`config.mk`:
```
export PLATFORM = ihp-sg13g2
export DESIGN_NAME = fu_seq_alu
export DESIGN_NICKNAME = d
export VERILOG_FILES = /design/src/rtl/fu_seq_alu.sv
export SDC_FILE = /design/constraint.sdc
export NUM_CORES = 1
export LEC_CHECK = 0
export BUFFER_PORTS_ARGS = -buffer_cell sg13g2_buf_2
export CAP_MARGIN = 10
export CORE_UTILIZATION = 34
export DETAILED_ROUTE_END_ITERATION = 8
export PLACE_DENSITY = 0.54
export SYNTH_ARGS = -nofsm -noshare
export SYNTH_HDL_FRONTEND = slang
export SYNTH_SLANG_ARGS = --single-unit
```
`constraint.sdc`:
```
create_clock -name clk -period 2.4 [get_ports clk]
set_input_delay 0.48 -clock clk [delete_from_list [all_inputs] [get_ports clk]]
set_output_delay 0.48 -clock clk [all_outputs]
set_load 0.005 [all_outputs]
```
`src/rtl/fu_seq_alu.sv`:
```
// fu_seq_alu: small sequential ALU with single-cycle arithmetic/logic ops and
// multi-cycle shifts/rotates that move one bit per clock.
//
// Ports:
//   clk, rst           clock, asynchronous active-high reset
//   start, op, A, B, sh request, 4-bit opcode, operands, shift amount
//   busy               high while a multi-cycle shift/rotate is running
//   done               one-cycle pulse when R and the flags are updated
//   R, C, V, N, Z      registered result and status flags
//
// Build option: define FU_ROTATE_EN to enable ROL (10) / ROR (11).
// Without it those opcodes are treated as illegal and no rotate logic exists.
//
// state | meaning
// ------+---------------------------------------------------------
// IDLE  | waiting for start; single-cycle ops complete from here
// RUN   | shifting the working register one bit per clock
module fu_seq_alu #(
  parameter int WIDTH = 8,
  parameter int SHW   = $clog2(WIDTH)
) (
  input  logic             clk,
  input  logic             rst,
  input  logic             start,
  input  logic [3:0]       op,
  input  logic [WIDTH-1:0] A,
  input  logic [WIDTH-1:0] B,
  input  logic [SHW-1:0]   sh,
  output logic             busy,
  output logic             done,
  output logic [WIDTH-1:0] R,
  output logic             C,
  output logic             V,
  output logic             N,
  output logic             Z
);

  localparam logic [3:0] OP_ADD  = 4'd0;
  localparam logic [3:0] OP_SUB  = 4'd1;
  localparam logic [3:0] OP_INC  = 4'd2;
  localparam logic [3:0] OP_NEG  = 4'd3;
  localparam logic [3:0] OP_NAND = 4'd4;
  localparam logic [3:0] OP_XNOR = 4'd5;
  localparam logic [3:0] OP_NOT  = 4'd6;
  localparam logic [3:0] OP_SHL  = 4'd7;
  localparam logic [3:0] OP_ASR  = 4'd8;
  localparam logic [3:0] OP_MOD  = 4'd9;
`ifdef FU_ROTATE_EN
  localparam logic [3:0] OP_ROL  = 4'd10;
  localparam logic [3:0] OP_ROR  = 4'd11;
`endif

  typedef enum logic {S_IDLE, S_RUN} state_t;
  state_t state, state_nxt;

  logic [WIDTH-1:0] work, step, res;
  logic [SHW-1:0]   cnt;
  logic [3:0]       op_q;
  logic             step_out, res_c, res_v, is_multi;
  logic [WIDTH:0]   sum;

  always_comb begin
    is_multi = (op == OP_SHL) || (op == OP_ASR);
`ifdef FU_ROTATE_EN
    if ((op == OP_ROL) || (op == OP_ROR)) is_multi = 1'b1;
`endif
  end

  // Single-cycle result and carry/overflow; illegal opcodes fall to zero.
  always_comb begin
    sum   = '0;
    res   = '0;
    res_c = 1'b0;
    res_v = 1'b0;
    case (op)
      OP_ADD: begin
        sum   = {1'b0, A} + {1'b0, B};
        res   = sum[WIDTH-1:0];
        res_c = sum[WIDTH];
        res_v = (A[WIDTH-1] == B[WIDTH-1]) && (res[WIDTH-1] != A[WIDTH-1]);
      end
      OP_SUB: begin
        sum   = {1'b0, A} + {1'b0, ~B} + (WIDTH+1)'(1);
        res   = sum[WIDTH-1:0];
        res_c = ~sum[WIDTH];  // borrow
        res_v = (A[WIDTH-1] != B[WIDTH-1]) && (res[WIDTH-1] != A[WIDTH-1]);
      end
      OP_INC: begin
        sum   = {1'b0, A} + (WIDTH+1)'(1);
        res   = sum[WIDTH-1:0];
        res_c = sum[WIDTH];
        res_v = (A == {1'b0, {(WIDTH-1){1'b1}}});
      end
      OP_NEG: begin
        res   = ~A + WIDTH'(1);
        res_c = (A == '0);
        res_v = (A == {1'b1, {(WIDTH-1){1'b0}}});
      end
      OP_NAND: res = ~(A & B);
      OP_XNOR: res = ~(A ^ B);
      OP_NOT:  res = ~A;
      OP_MOD:  res = B & ~({WIDTH{1'b1}} << sh);
      default: res = '0;
    endcase
  end

  // One-bit move of the working register for the captured opcode.
  always_comb begin
    step     = work;
    step_out = 1'b0;
    case (op_q)
      OP_SHL: begin
        step     = {work[WIDTH-2:0], 1'b0};
        step_out = work[WIDTH-1];
      end
      OP_ASR: begin
        step     = {work[WIDTH-1], work[WIDTH-1:1]};
        step_out = work[0];
      end
`ifdef FU_ROTATE_EN
      OP_ROL: begin
        step     = {work[WIDTH-2:0], work[WIDTH-1]};
        step_out = work[WIDTH-1];
      end
      OP_ROR: begin
        step     = {work[0], work[WIDTH-1:1]};
        step_out = work[0];
      end
`endif
      default: ;
    endcase
  end

  always_ff @(posedge clk or posedge rst) begin
    if (rst) state <= S_IDLE;
    else     state <= state_nxt;
  end

  // A zero shift amount completes straight from IDLE, so RUN always has cnt >= 1.
  always_comb begin
    state_nxt = state;
    case (state)
      S_IDLE: if (start && is_multi && (sh != '0)) state_nxt = S_RUN;
      S_RUN:  if (cnt == SHW'(1)) state_nxt = S_IDLE;
      default: state_nxt = S_IDLE;
    endcase
  end

  always_comb begin
    busy = (state == S_RUN);
  end

  always_ff @(posedge clk or posedge rst) begin
    if (rst) begin
      work <= '0;
      cnt  <= '0;
      op_q <= '0;
      done <= 1'b0;
      R    <= '0;
      C    <= 1'b0;
      V    <= 1'b0;
      N    <= 1'b0;
      Z    <= 1'b0;
    end else begin
      done <= 1'b0;
      if (state == S_IDLE) begin
        if (start) begin
          if (is_multi && (sh != '0)) begin
            work <= B;
            cnt  <= sh;
            op_q <= op;
          end else if (is_multi) begin
            done <= 1'b1;
            R    <= B;
            C    <= 1'b0;
            V    <= 1'b0;
            N    <= B[WIDTH-1];
            Z    <= (B == '0);
          end else begin
            done <= 1'b1;
            R    <= res;
            C    <= res_c;
            V    <= res_v;
            N    <= res[WIDTH-1];
            Z    <= (res == '0);
          end
        end
      end else begin
        work <= step;
        cnt  <= cnt - SHW'(1);
        if (cnt == SHW'(1)) begin
          done <= 1'b1;
          R    <= step;
          C    <= step_out;
          V    <= 1'b0;
          N    <= step[WIDTH-1];
          Z    <= (step == '0);
        end
      end
    end
  end

endmodule

```
* Word-level counts from Yosys, hierarchy flattened
Cells that the tools add are included.
** Word-level totals
- Bits in registers :: 29
- Bits in latches :: 0
- Memory bits (writable) :: 0
- Bits in read-only memories :: 0
- Input port bits :: 26
- Output and inout port bits :: 14
- Logic and storage cells :: 107
- Memories :: 0
** Cells by class
- Add/sub/neg operators :: 6
- $mul :: 0
- Divide/modulo/power cells :: 0
- Magnitude comparators :: 0
- Equality and inequality tests :: 20
- Shift operators :: 1
- Muxes and demuxes :: 43
- Bitwise gates (word level) :: 10
- Reductions and logical operators :: 17
** Operators by type and width (number)
- 2-to-1 mux 8 bit :: 8
- one-hot mux 8 bit (8 select lines) :: 1
- inverter 8 bit :: 5
- logical NOT 8 bit :: 4
- 2-to-1 mux 1 bit :: 26
- == test 4 x 3 -> 1 bit (second input constant) :: 5
- adder 8 x 8 -> 9 bit :: 2
- bitwise AND 8 bit :: 2
- one-hot mux 8 bit (2 select lines) :: 1
- == test 4 bit (second input constant) :: 3
- adder 8 x 1 -> 9 bit (second input constant) :: 1
- adder 9 x 1 -> 9 bit (second input constant) :: 1
- 2-to-1 mux 3 bit :: 3
- adder 8 x 1 -> 8 bit (second input constant) :: 1
- == test 4 x 2 -> 1 bit (second input constant) :: 2
- == test 8 x 7 -> 1 bit (second input constant) :: 1
- == test 8 bit (second input constant) :: 1
- one-hot mux 1 bit (4 select lines) :: 2
- left shift 8 x 3 -> 8 bit (first input constant) :: 1
- bitwise XOR 8 bit :: 1
- AND reduction 3 bit :: 2
- logical AND 1 bit :: 5
- == test 4 x 1 -> 1 bit (second input constant) :: 1
- logical NOT 4 bit :: 1
- 12 further kinds :: 17

* Depth between registers and ports, before layout
Gate-level depths: netlist of the first run.
- Depth after elaboration :: 10
- Mapped depth :: 13
- Depth with buffers taken out :: 8

* Least setup slack after synthesis of the first run
Ideal clock, no wire load.
- Kind :: input to register
- Start point :: in op[2]
- End point :: reg Z
- Library setup time :: 117 ps
- Data arrival time :: 1717 ps
- Required time :: 2283 ps
- Setup slack :: 566 ps
- Cell stages on the path :: 12
- Buffers on the path :: 4
- Cells stage by stage :: buf_8 and2_1 buf_4 a22oi_1 buf_4 o21ai_1 buf_4 or4_1 a221oi_1 nand3_1 nor4_2 a21o_1
** On the way
- Cells in the longest elaborated chain, start to end :: 7
- Elaborated cells between the ends (all ways) :: 20
- Classes of those cells :: eq/ne: 10; mux: 5; reduce/logical: 5
** Ends and longest elaborated chain
- from (decl) :: line 25 : input logic [3:0] op,
- == test 4 bit, or another cell as far along :: line 75 : case (op)
- one-hot mux 8 bit (8 select lines) :: line 75
- logical NOT 8 bit :: line 185 : Z <= (res == '0);
- 2-to-1 mux 1 bit :: line 172 : end else if (is_multi) begin
- 2-to-1 mux 1 bit :: line 168 : if (is_multi && (sh != '0)) begin
- 2-to-1 mux 1 bit :: line 167 : if (start) begin
- 2-to-1 mux 1 bit :: line 166 : if (state == S_IDLE) begin
- to (signal assigned) :: line 178 : Z <= (B == '0);
- to (signal assigned) :: line 185
- to (signal assigned) :: line 197 : Z <= (step == '0);
- to (decl) :: line 35 : output logic Z
Several ways; a longest one is shown, not always the timed one. The select of a mux whose other input is x is not followed.
A chain may end at the register's enable or synchronous reset.

* Worst setup path after layout of the first run
- Start point :: in A[2]
- End point :: reg Z
** On the way
- Cells in the longest elaborated chain, start to end :: 8
- Elaborated cells between the ends (all ways) :: 16
- Classes of those cells :: add/sub: 5; mux: 5; bitwise: 5; reduce/logical: 1
** Ends and longest elaborated chain
- from (decl) :: line 26 : input logic [WIDTH-1:0] A,
- adder 8 x 8 -> 9 bit, or another cell as far along :: line 83 : sum = {1'b0, A} + {1'b0, ~B} + (WIDTH+1)'(1);
- adder 9 x 1 -> 9 bit, or another cell as far along :: line 83
- one-hot mux 8 bit (8 select lines) * :: line 75
- logical NOT 8 bit * :: line 185
- 2-to-1 mux 1 bit * :: line 172
- 2-to-1 mux 1 bit * :: line 168
- 2-to-1 mux 1 bit * :: line 167
- 2-to-1 mux 1 bit * :: line 166
Every way passes the cells marked *; elsewhere a longest branch is shown, timed or not. The select of a mux whose other input is x is not followed.

==> results.cfg, run 1 <==
[routing]
dr_wl_metal3_mm = 7.262
dr.pass1.iters = 5
wl_per_cell_um = 28.41
drc_errors = 0
metal4_length_um = 849
via_per_inst = 7.023
antenna_left = 0
drt_iter0_drc = 331
vias = 3898
wirelength_mm = 15.77
wl_metal2_mm = 7.600

[critical_path]
worstPathMaxFanout = 8
path_buf_inv = 2
cp_top_family = simple AND/OR/NAND/NOR gates
worstSetupEndpointType = flop
crit_arrival_ns = 2.01
start_kind = primary input
cp_cell_sequence = buf_2 -> buf_4 -> and4_1 -> nand4_1 -> a21oi_1 -> o21ai_1 -> a221oi_1 -> nand3_1 -> nor4_2 -> a21o_1
required_ns = 2.48
crit_cells = 10
slowest_delay_ns = 0.24
crit_type = in -> reg
reg2regPathDepth = 7
slowest_stage = and4_1

[floorplanning]
die_w_um = 169.8
dieHeight_um = 169.8
core_um2 = 17780
ios = 40
design.die.area_um2 = 28830
num_tap_cells = 0
start_util = 0.3474
rows = 35

[clocking]
hold_buffers = 0
ctsResizeCount = 0
clk_latency_ns = 0.20
numCtsBuffers = 5
cts_setup_buffers = 0
cts_tree = built
clk_pin_slew_ns = 0.05
cts_max_path_buffers = 2
cts-root-buf = buf_4
cts_num_sinks = 28
htree_levels = 2

[place]
hpwl_mm = 12.99
gp_congestion = 0.4936
port_buffers = 39

[cells_and_area]
mostFrequentLayoutCells = o21ai_1, nand2_1, buf_1, nor2_1, buf_2
layout-drive-gt1-share = 0.1027
multi_input_area_um2 = 4111
fillCellCount = 1223
nNetsFinal = 583
regArea_um2 = 1372
n_antenna_cell = 0
final_common_cell = o21ai_1
syn_to_final_growth_pct = 3.965

[timing]
fin_crit_ns = 1.925
drv_slew = 0
holdWs_ns = 0.2907
finalHoldViolCount = 0
fin_tns_setup_ns = 0
rsz0062_at_grt = false
max_freq_mhz = 519.5
drv_fanout = 0
setup_violations = 0
post-route-period-util = 0.8021
slew_headroom = 0.7819
skew_ns = 0.007521
tightest_slew_ns = 0.5468

[power_and_ir_drop]
leakage_nw = 724.2
pwr-share-clk = 0.084
ir_drop_mv = 2.317
power_frac_seq = 0.510
power.internal_mw = 1.353
power_frac_comb = 0.406
switching_power_uw = 688.1
power_per_cell_area_nw_per_um2 = 317.8
sw_frac_of_total = 0.3371

[logic_synthesis]
postSynthNetCount = 537
syn_inst = 511
syn_area_um2 = 6178
yosysTopAreaCell = dfrbpq_1
synth.top_cell.area_share = 0.2220
ys_ff_latch = 28
synthTopCellsByArea = dfrbpq_1, o21ai_1, nand2_1, nor2_1, a21oi_1
yosysWarnings = 1
synthMuxAreaShare = 0.03525
synth-simple-area-share = 0.3398
synth.distinct_cells = 34
synth_comb_area_leader = simple AND/OR/NAND/NOR gates
seq_area_frac_synth = 0.2220
synthXorXnorAreaFrac = 0.04464
synth_area_per_cell_um2 = 12.09
synth_compound_area_frac = 0.2458

[grt]
grt_usage = 0.07495
gr-total-overflow = 0
grt_pass1_vias = 3824
antenna_found_initial = 0
grt_max_degree = 9
grt_pass1_wl_mm = 25.19

[status]
status = finished, final reports clean

[flow_run]
drv_cap = 0

[min_path]
hold_class = reg -> reg
hold_depth = 2
-- metal layers --
layer	up-vias	GRT usage	part of all wire
Metal1	1922	-	-
Metal2	1814	0.1853	0.48
Metal3	157	0.1195	0.46
Metal4	5	0.002215	0.054
Metal5	-	0	0.0036
-- power by group through the flow --
stage	clock, mW	sequential, mW	combinational (mW)
floorplan	0	1.01	0.592
global placement	0	1.05	0.818
detailed placement	0	1.05	0.828
CTS	0.180	1.04	0.828
global route	0.197	1.07	0.935
finish	0.171	1.04	0.828
-- kinds of logic (layout without fill, tap and decap cells) --
| logic type | Yosys count | count (layout) |
|---|---|---|
| muxes | 12 | 12 |
| buffers and inverters | 76 | 120 |
| AOI/OAI and AO/OA | 145 | 145 |
| xor gates and xnor gates | 19 | 19 |
| DFF | 28 | 28 |
| and+or+nand+nor | 231 | 231 |
-- state kept, by name (all words and copies together), names as in the netlist --
| name | flops |
|---|---|
| op_q | 4 |
| work | 8 |
| cnt | 3 |
| busy | 1 |
| C | 1 |
| done | 1 |
| V | 1 |
| R | 8 |
| Z | 1 |
-- worst register-to-register path, delay by kind of cell, from the launching register on --
kind / cells / stage delay (ns)
compound gates: 3 / 0.37
flops: 1 / 0.24
simple gates: 4 / 0.71
-- path summary, 6_finish.rpt --
check / startpoint / end / slack, ns
setup / recovery: A[2] / Z / 0.47
hold / removal: R[3] / R[3] / 0.29
setup reg to reg: busy / Z / 0.99
hold reg to reg: R[3] / R[3] / 0.29
max in group asynchronous: rst / R[1] / 1.25
min in group asynchronous: rst / R[4] / 0.61
-- cells in the mapped netlist (all sizes together) --
cell type and instances:
o21ai 58, nand2 50, buf 49, nor2 49
a21oi 36, dfrbpq 28, nand3 28, inv 27
a221oi 21, nor3 20, a21o 16, a22oi 14
nand2b 13, and2 12, mux2 12, nor2b 12
nor4 12, xnor2 12, nand4 7, or2 7
xor2 7, and4 5, or4 5, and3 4
or3 4, nand3b 3
-- layout make-up --
type | instances | area share
inverter | 27 | 0.02316
timing repair buffer | 88 | 0.1119
sequential | 28 | 0.2136
clock buffer | 5 | 0.01130
multi-input combinational | 407 | 0.6401
-- stage by stage --
stage          instance area [um2]  total power [mW]    util  setup WS (ns)  std cells
3_3_place_gp                  6350             1.866  0.3571         0.2910        550
5_1_grt                       6423             2.198  0.3612         0.3195        555
3_5_place_dp                  6350             1.880  0.3571         0.2864        550
6_report                      6423             2.041  0.3612         0.4749        555
4_1_cts                       6423             2.052  0.3612         0.4963        555
2_1_floorplan                 6178             1.601       -         0.5658        511
Note: power is estimated with default switching activity, not from simulation.
==> inputs of run 2 (changes only) <==
==> constraint.sdc (replaced) <==
create_clock -name clk -period 1.8 [get_ports clk]
set_input_delay 0.36 -clock clk [delete_from_list [all_inputs] [get_ports clk]]
set_output_delay 0.36 -clock clk [all_outputs]
set_load 0.005 [all_outputs]
==> run 2 against run 1 <==
- power is 36% higher
- setup slack got worse by 0.37 ns
- sequential power grew 33%
- sequential cell count unchanged
- largest cell class unchanged
- clock-buffer cell count stayed put
- critical endpoint unchanged
- utilization rose by 3.2 points
- global-route usage increased by 0.19 points
- cell count rose by 13%
- critical path depth did not move
- combinational power grew 40%
- worst hold slack got worse by 0.0021 ns
- register-to-register slack worse by 0.60 ns
==> results.cfg, run 2 (synthesized netlist as in run 1, its figures left out) <==
[status]
status = finished, final reports clean

[cells_and_area]
reg_top3 = R: 8 flops, work: 8 flops, op_q: 4 flops
mostFrequentLayoutCells = buf_1, o21ai_1, buf_2, nand2_1, nor2_1
final_common_cell = buf_1
nNetsFinal = 653
stdcell_count = 625
layout-drive-gt1-share = 0.1152
syn_to_final_growth_pct = 13.27
n_antenna_cell = 0
final_cell_area_um2 = 6998

[critical_path]
start_kind = primary input
required_ns = 1.88
slowest_delay_ns = 0.25
slowest_stage = and4_1
worstPathMaxFanout = 7
crit_arrival_ns = 1.78
cp_common_cell = a21o_1
worstSetupEndpointType = flop
cp_cell_sequence = buf_2 -> and4_1 -> buf_1 -> a21oi_1 -> o21ai_1 -> a21o_1 -> nand3_1 -> or4_1 -> nor4_1 -> a21o_1
crit_type = in -> reg

[floorplanning]
die_w_um = 169.8
rows = 35
start_util = 0.3474
num_tap_cells = 0
core_um2 = 17780
ios = 40
design.die.area_um2 = 28830
dieHeight_um = 169.8

[routing]
drc_errors = 0
dr_wl_metal3_mm = 7.222
drt_iter0_drc = 256
antenna_left = 0
vias = 4112
metal4_length_um = 769
wirelength_mm = 16.19
via_per_inst = 6.579
dr.pass1.iters = 5
wl_metal2_mm = 8.195
wl_per_cell_um = 25.90

[flow_run]
drv_cap = 0

[timing]
slew_headroom = 0.8867
skew_ns = 0.003623
max_freq_mhz = 590.6
finalHoldViolCount = 0
holdWs_ns = 0.2886
drv_fanout = 0
fin_tns_setup_ns = 0
tightest_slew_ns = 0.2842
post-route-period-util = 0.9407
drv_slew = 0
setup_violations = 0
rsz0062_at_grt = false
fin_crit_ns = 1.693

[clocking]
ctsResizeCount = 0
cts_num_sinks = 28
hold_buffers = 0
numCtsBuffers = 5
cts_max_path_buffers = 2
htree_levels = 2
cts_setup_buffers = 0
cts-root-buf = buf_4
clk_pin_slew_ns = 0.05
cts_tree = built
clk_latency_ns = 0.20

[grt]
grt_max_degree = 9
antenna_found_initial = 0
gr-total-overflow = 0
grt_usage = 0.07688
grt_pass1_wl_mm = 25.96
grt_pass1_vias = 4114

[power_and_ir_drop]
switching_power_uw = 918.3
power_frac_comb = 0.419
sw_frac_of_total = 0.3318
p_total_mw = 2.768
power.internal_mw = 1.849
ir_drop_mv = 9.608
pwr-share-clk = 0.081
leakage_nw = 695.0
power_per_cell_area_nw_per_um2 = 395.5
power_frac_seq = 0.500

[min_path]
hold_class = reg -> reg

[place]
gp_congestion = 0.4974
hpwl_mm = 13.70
dp_cells = 620
place_area_um2 = 6924
port_buffers = 39
run 2: cell type report:
class / count / area, um2
fill: 1200 / 10780
multi-input combinational: 407 / 4111
sequential: 28 / 1372
timing repair buffer: 158 / 1294
inverter: 27 / 148.8
clock buffer: 5 / 72.58
run 2: power groups by stage:
stage | combinational, mW | clock, mW | sequential, mW
final | 1.16 | 0.225 | 1.38
after detailed placement | 1.16 | 0 | 1.40
after CTS | 1.16 | 0.234 | 1.39
after global placement | 1.14 | 0 | 1.39
after global routing | 1.30 | 0.258 | 1.41
after floorplan | 0.790 | 0 | 1.34
run 2: path summary, 6_finish.rpt:
path / startpoint / end / slack, ns / cells past startpoint
min in group asynchronous: rst / done / 0.48 / 2
worst min-delay path: R[3] / R[3] / 0.29 / 2
max in group asynchronous: rst / cnt[0] / 0.91 / 4
worst min register to register: R[3] / R[3] / 0.29 / 2
worst max-delay path: A[1] / Z / 0.11 / 10
worst max register to register: op_q[3] / Z / 0.39 / 8
run 2: routing by layer:
layer / part of all wire / vias to the layer above / track usage
Metal1: - / 2060 / -
Metal2: 0.51 / 1899 / 0.1949
Metal3: 0.45 / 153 / 0.1197
Metal4: 0.048 / 0 / 0.001266
Metal5: 0 / - / 0
run 2: metrics by stage:
stage / util / setup WS, ns
floorplan: - / 0.08582
CTS: 0.3935 / 0.1312
finish: 0.3936 / 0.1068
global placement: 0.3894 / -0.08172
global route: 0.3936 / 0.002930
detailed placement: 0.3894 / -0.07105
run 2: worst max-delay path: cells and delay by family:
kind                   cells  cell delay [ns]
AOI/OAI and AO/OA          4             0.46
buffers and inverters      2             0.24
and+or+nand+nor            4             0.71
==> inputs of run 3 (changes only) <==
--- a/config.mk
+++ b/config.mk
@@ -7,9 +7,9 @@
 export LEC_CHECK = 0
 export BUFFER_PORTS_ARGS = -buffer_cell sg13g2_buf_2
 export CAP_MARGIN = 10
-export CORE_UTILIZATION = 34
+export CORE_UTILIZATION = 60
 export DETAILED_ROUTE_END_ITERATION = 8
-export PLACE_DENSITY = 0.54
+export PLACE_DENSITY = 0.85
 export SYNTH_ARGS = -nofsm -noshare
 export SYNTH_HDL_FRONTEND = slang
 export SYNTH_SLANG_ARGS = --single-unit
==> run 3 against run 2 <==
- worst hold slack better by 0.014 ns
- highest routed layer is now Metal5
- power is 0.57% higher
- largest power group unchanged
- routed wire length is 6.0% lower
==> results.cfg, run 3 (synthesized netlist as in run 1, its figures left out) <==
[clocking]
cts_max_path_buffers = 2
htree_levels = 2
clk_pin_slew_ns = 0.05
cts_setup_buffers = 0
cts_num_sinks = 28
cts-root-buf = buf_4
numCtsBuffers = 5
cts_tree = built
clk_latency_ns = 0.20

[cells_and_area]
utilization = 0.6883
stdcell_count = 597
mostFrequentLayoutCells = buf_1, o21ai_1, nand2_1, buf_2, nor2_1
final_cell_area_um2 = 6819
n_antenna_cell = 0
reg_top3 = R: 8 flops, work: 8 flops, op_q: 4 flops
nNetsFinal = 625
regArea_um2 = 1372
multi_input_area_um2 = 4137
fillCellCount = 551
final_common_cell = buf_1
layout-drive-gt1-share = 0.1206
syn_to_final_growth_pct = 10.37

[grt]
grt_max_degree = 9
grt_pass1_vias = 3917
grt_pass1_wl_mm = 24.59
gr-total-overflow = 0
antenna_found_initial = 0
grt_usage = 0.1141

[power_and_ir_drop]
power.internal_mw = 1.844
sw_frac_of_total = 0.3374
switching_power_uw = 939.2
pwr-share-clk = 0.081
power_frac_comb = 0.423
ir_drop_mv = 4.452
leakage_nw = 220.3
power_per_cell_area_nw_per_um2 = 408.2
power_frac_seq = 0.496

[floorplanning]
die_w_um = 136.5
ios = 40
design.die.area_um2 = 18620
core_um2 = 9907
num_tap_cells = 0
dieHeight_um = 136.5
rows = 26
start_util = 0.6236

[critical_path]
crit_arrival_ns = 1.74
worstPathMaxFanout = 6
r2r_start = op_q[3]
crit_type = in -> reg
start_kind = primary input
ff2ff_setup_slack_ns = 0.36
reg2regPathDepth = 8
r2r-end = Z
worstSetupEndpointType = flop
required_ns = 1.88

[min_path]
hold_class = reg -> reg
hold_depth = 2
hp-start = R[4]
min_to = R[4]

[routing]
wirelength_mm = 15.21
vias = 4248
antenna_left = 0
drt_iter0_drc = 437
via_per_inst = 7.116
dr.pass1.iters = 4
wl_per_cell_um = 25.48
drc_errors = 0

[timing]
tightest_slew_ns = 0.3020
setup_violations = 0
post-route-period-util = 0.9205
fin_tns_setup_ns = 0
max_freq_mhz = 603.5
finalHoldViolCount = 0
rsz0062_at_grt = false
drv_slew = 0
fin_crit_ns = 1.657
skew_ns = 0.007134
holdWs_ns = 0.3029
drv_fanout = 0
slew_headroom = 0.8795

[place]
gp_congestion = 0.5342
port_buffers = 39
hpwl_mm = 12.63
place_area_um2 = 6721
dp_cells = 592

[status]
status = finished, final reports clean

[flow_run]
drv_cap = 0
[run 3: layout make-up]
class	instances	area share
Multi-Input combinational cell	407	0.6067
Sequential cell	28	0.2012
Inverter	27	0.02182
Clock buffer	5	0.01064
Timing Repair Buffer	130	0.1597
[run 3: how the worst max path moves through the flow]
stage	from	end	slack, ns	depth (start not counted)
final	A[0]	Z	0.14	10
after global routing	A[0]	Z	0.05	11
after CTS	op[0]	R[5]	0.15	9
after detailed placement	op[0]	R[5]	-0.05	9
after global placement	op[2]	R[5]	-0.04	9
after floorplan	op[2]	Z	0.09	12
[run 3: routing by layer]
layer / vias to the layer above / routed length, um / global-route usage
Metal4: 10 / 1585 / 0.0005070
Metal2: 1916 / 7076 / 0.3090
Metal5: - / 23 / 0
Metal3: 322 / 6528 / 0.1638
Metal1: 2000 / - / -
[run 3: timing repair]
item                       in CTS  in global routing
setup endpoints to repair       0                  3
hold buffers                    0                  0
gates resized for setup         0                  3
[run 3: power by group through the flow]
| stage | clock (mW) | combinational (mW) | sequential (mW) |
|---|---|---|---|
| floorplan | 0 | 0.790 | 1.34 |
| global placement | 0 | 1.11 | 1.38 |
| detailed placement | 0 | 1.15 | 1.40 |
| CTS | 0.227 | 1.16 | 1.38 |
| global route | 0.248 | 1.30 | 1.41 |
| finish | 0.226 | 1.18 | 1.38 |
[run 3: stage by stage]
stage	worst slack, ns	power, mW
floorplan	0.08582	2.135
global placement	-0.03598	2.492
detailed placement	-0.05324	2.547
CTS	0.1481	2.771
global route	0.05203	2.963
finish	0.1430	2.784
[run 3: critical path, stage by stage]
cell      delay [ns]
buf_2           0.08
buf_2           0.10
a21o_1          0.12
a21o_1          0.17
a21oi_1         0.16
xnor2_1         0.12
a221oi_1        0.18
o21ai_1         0.15
nor4_2          0.16
a21o_1          0.13
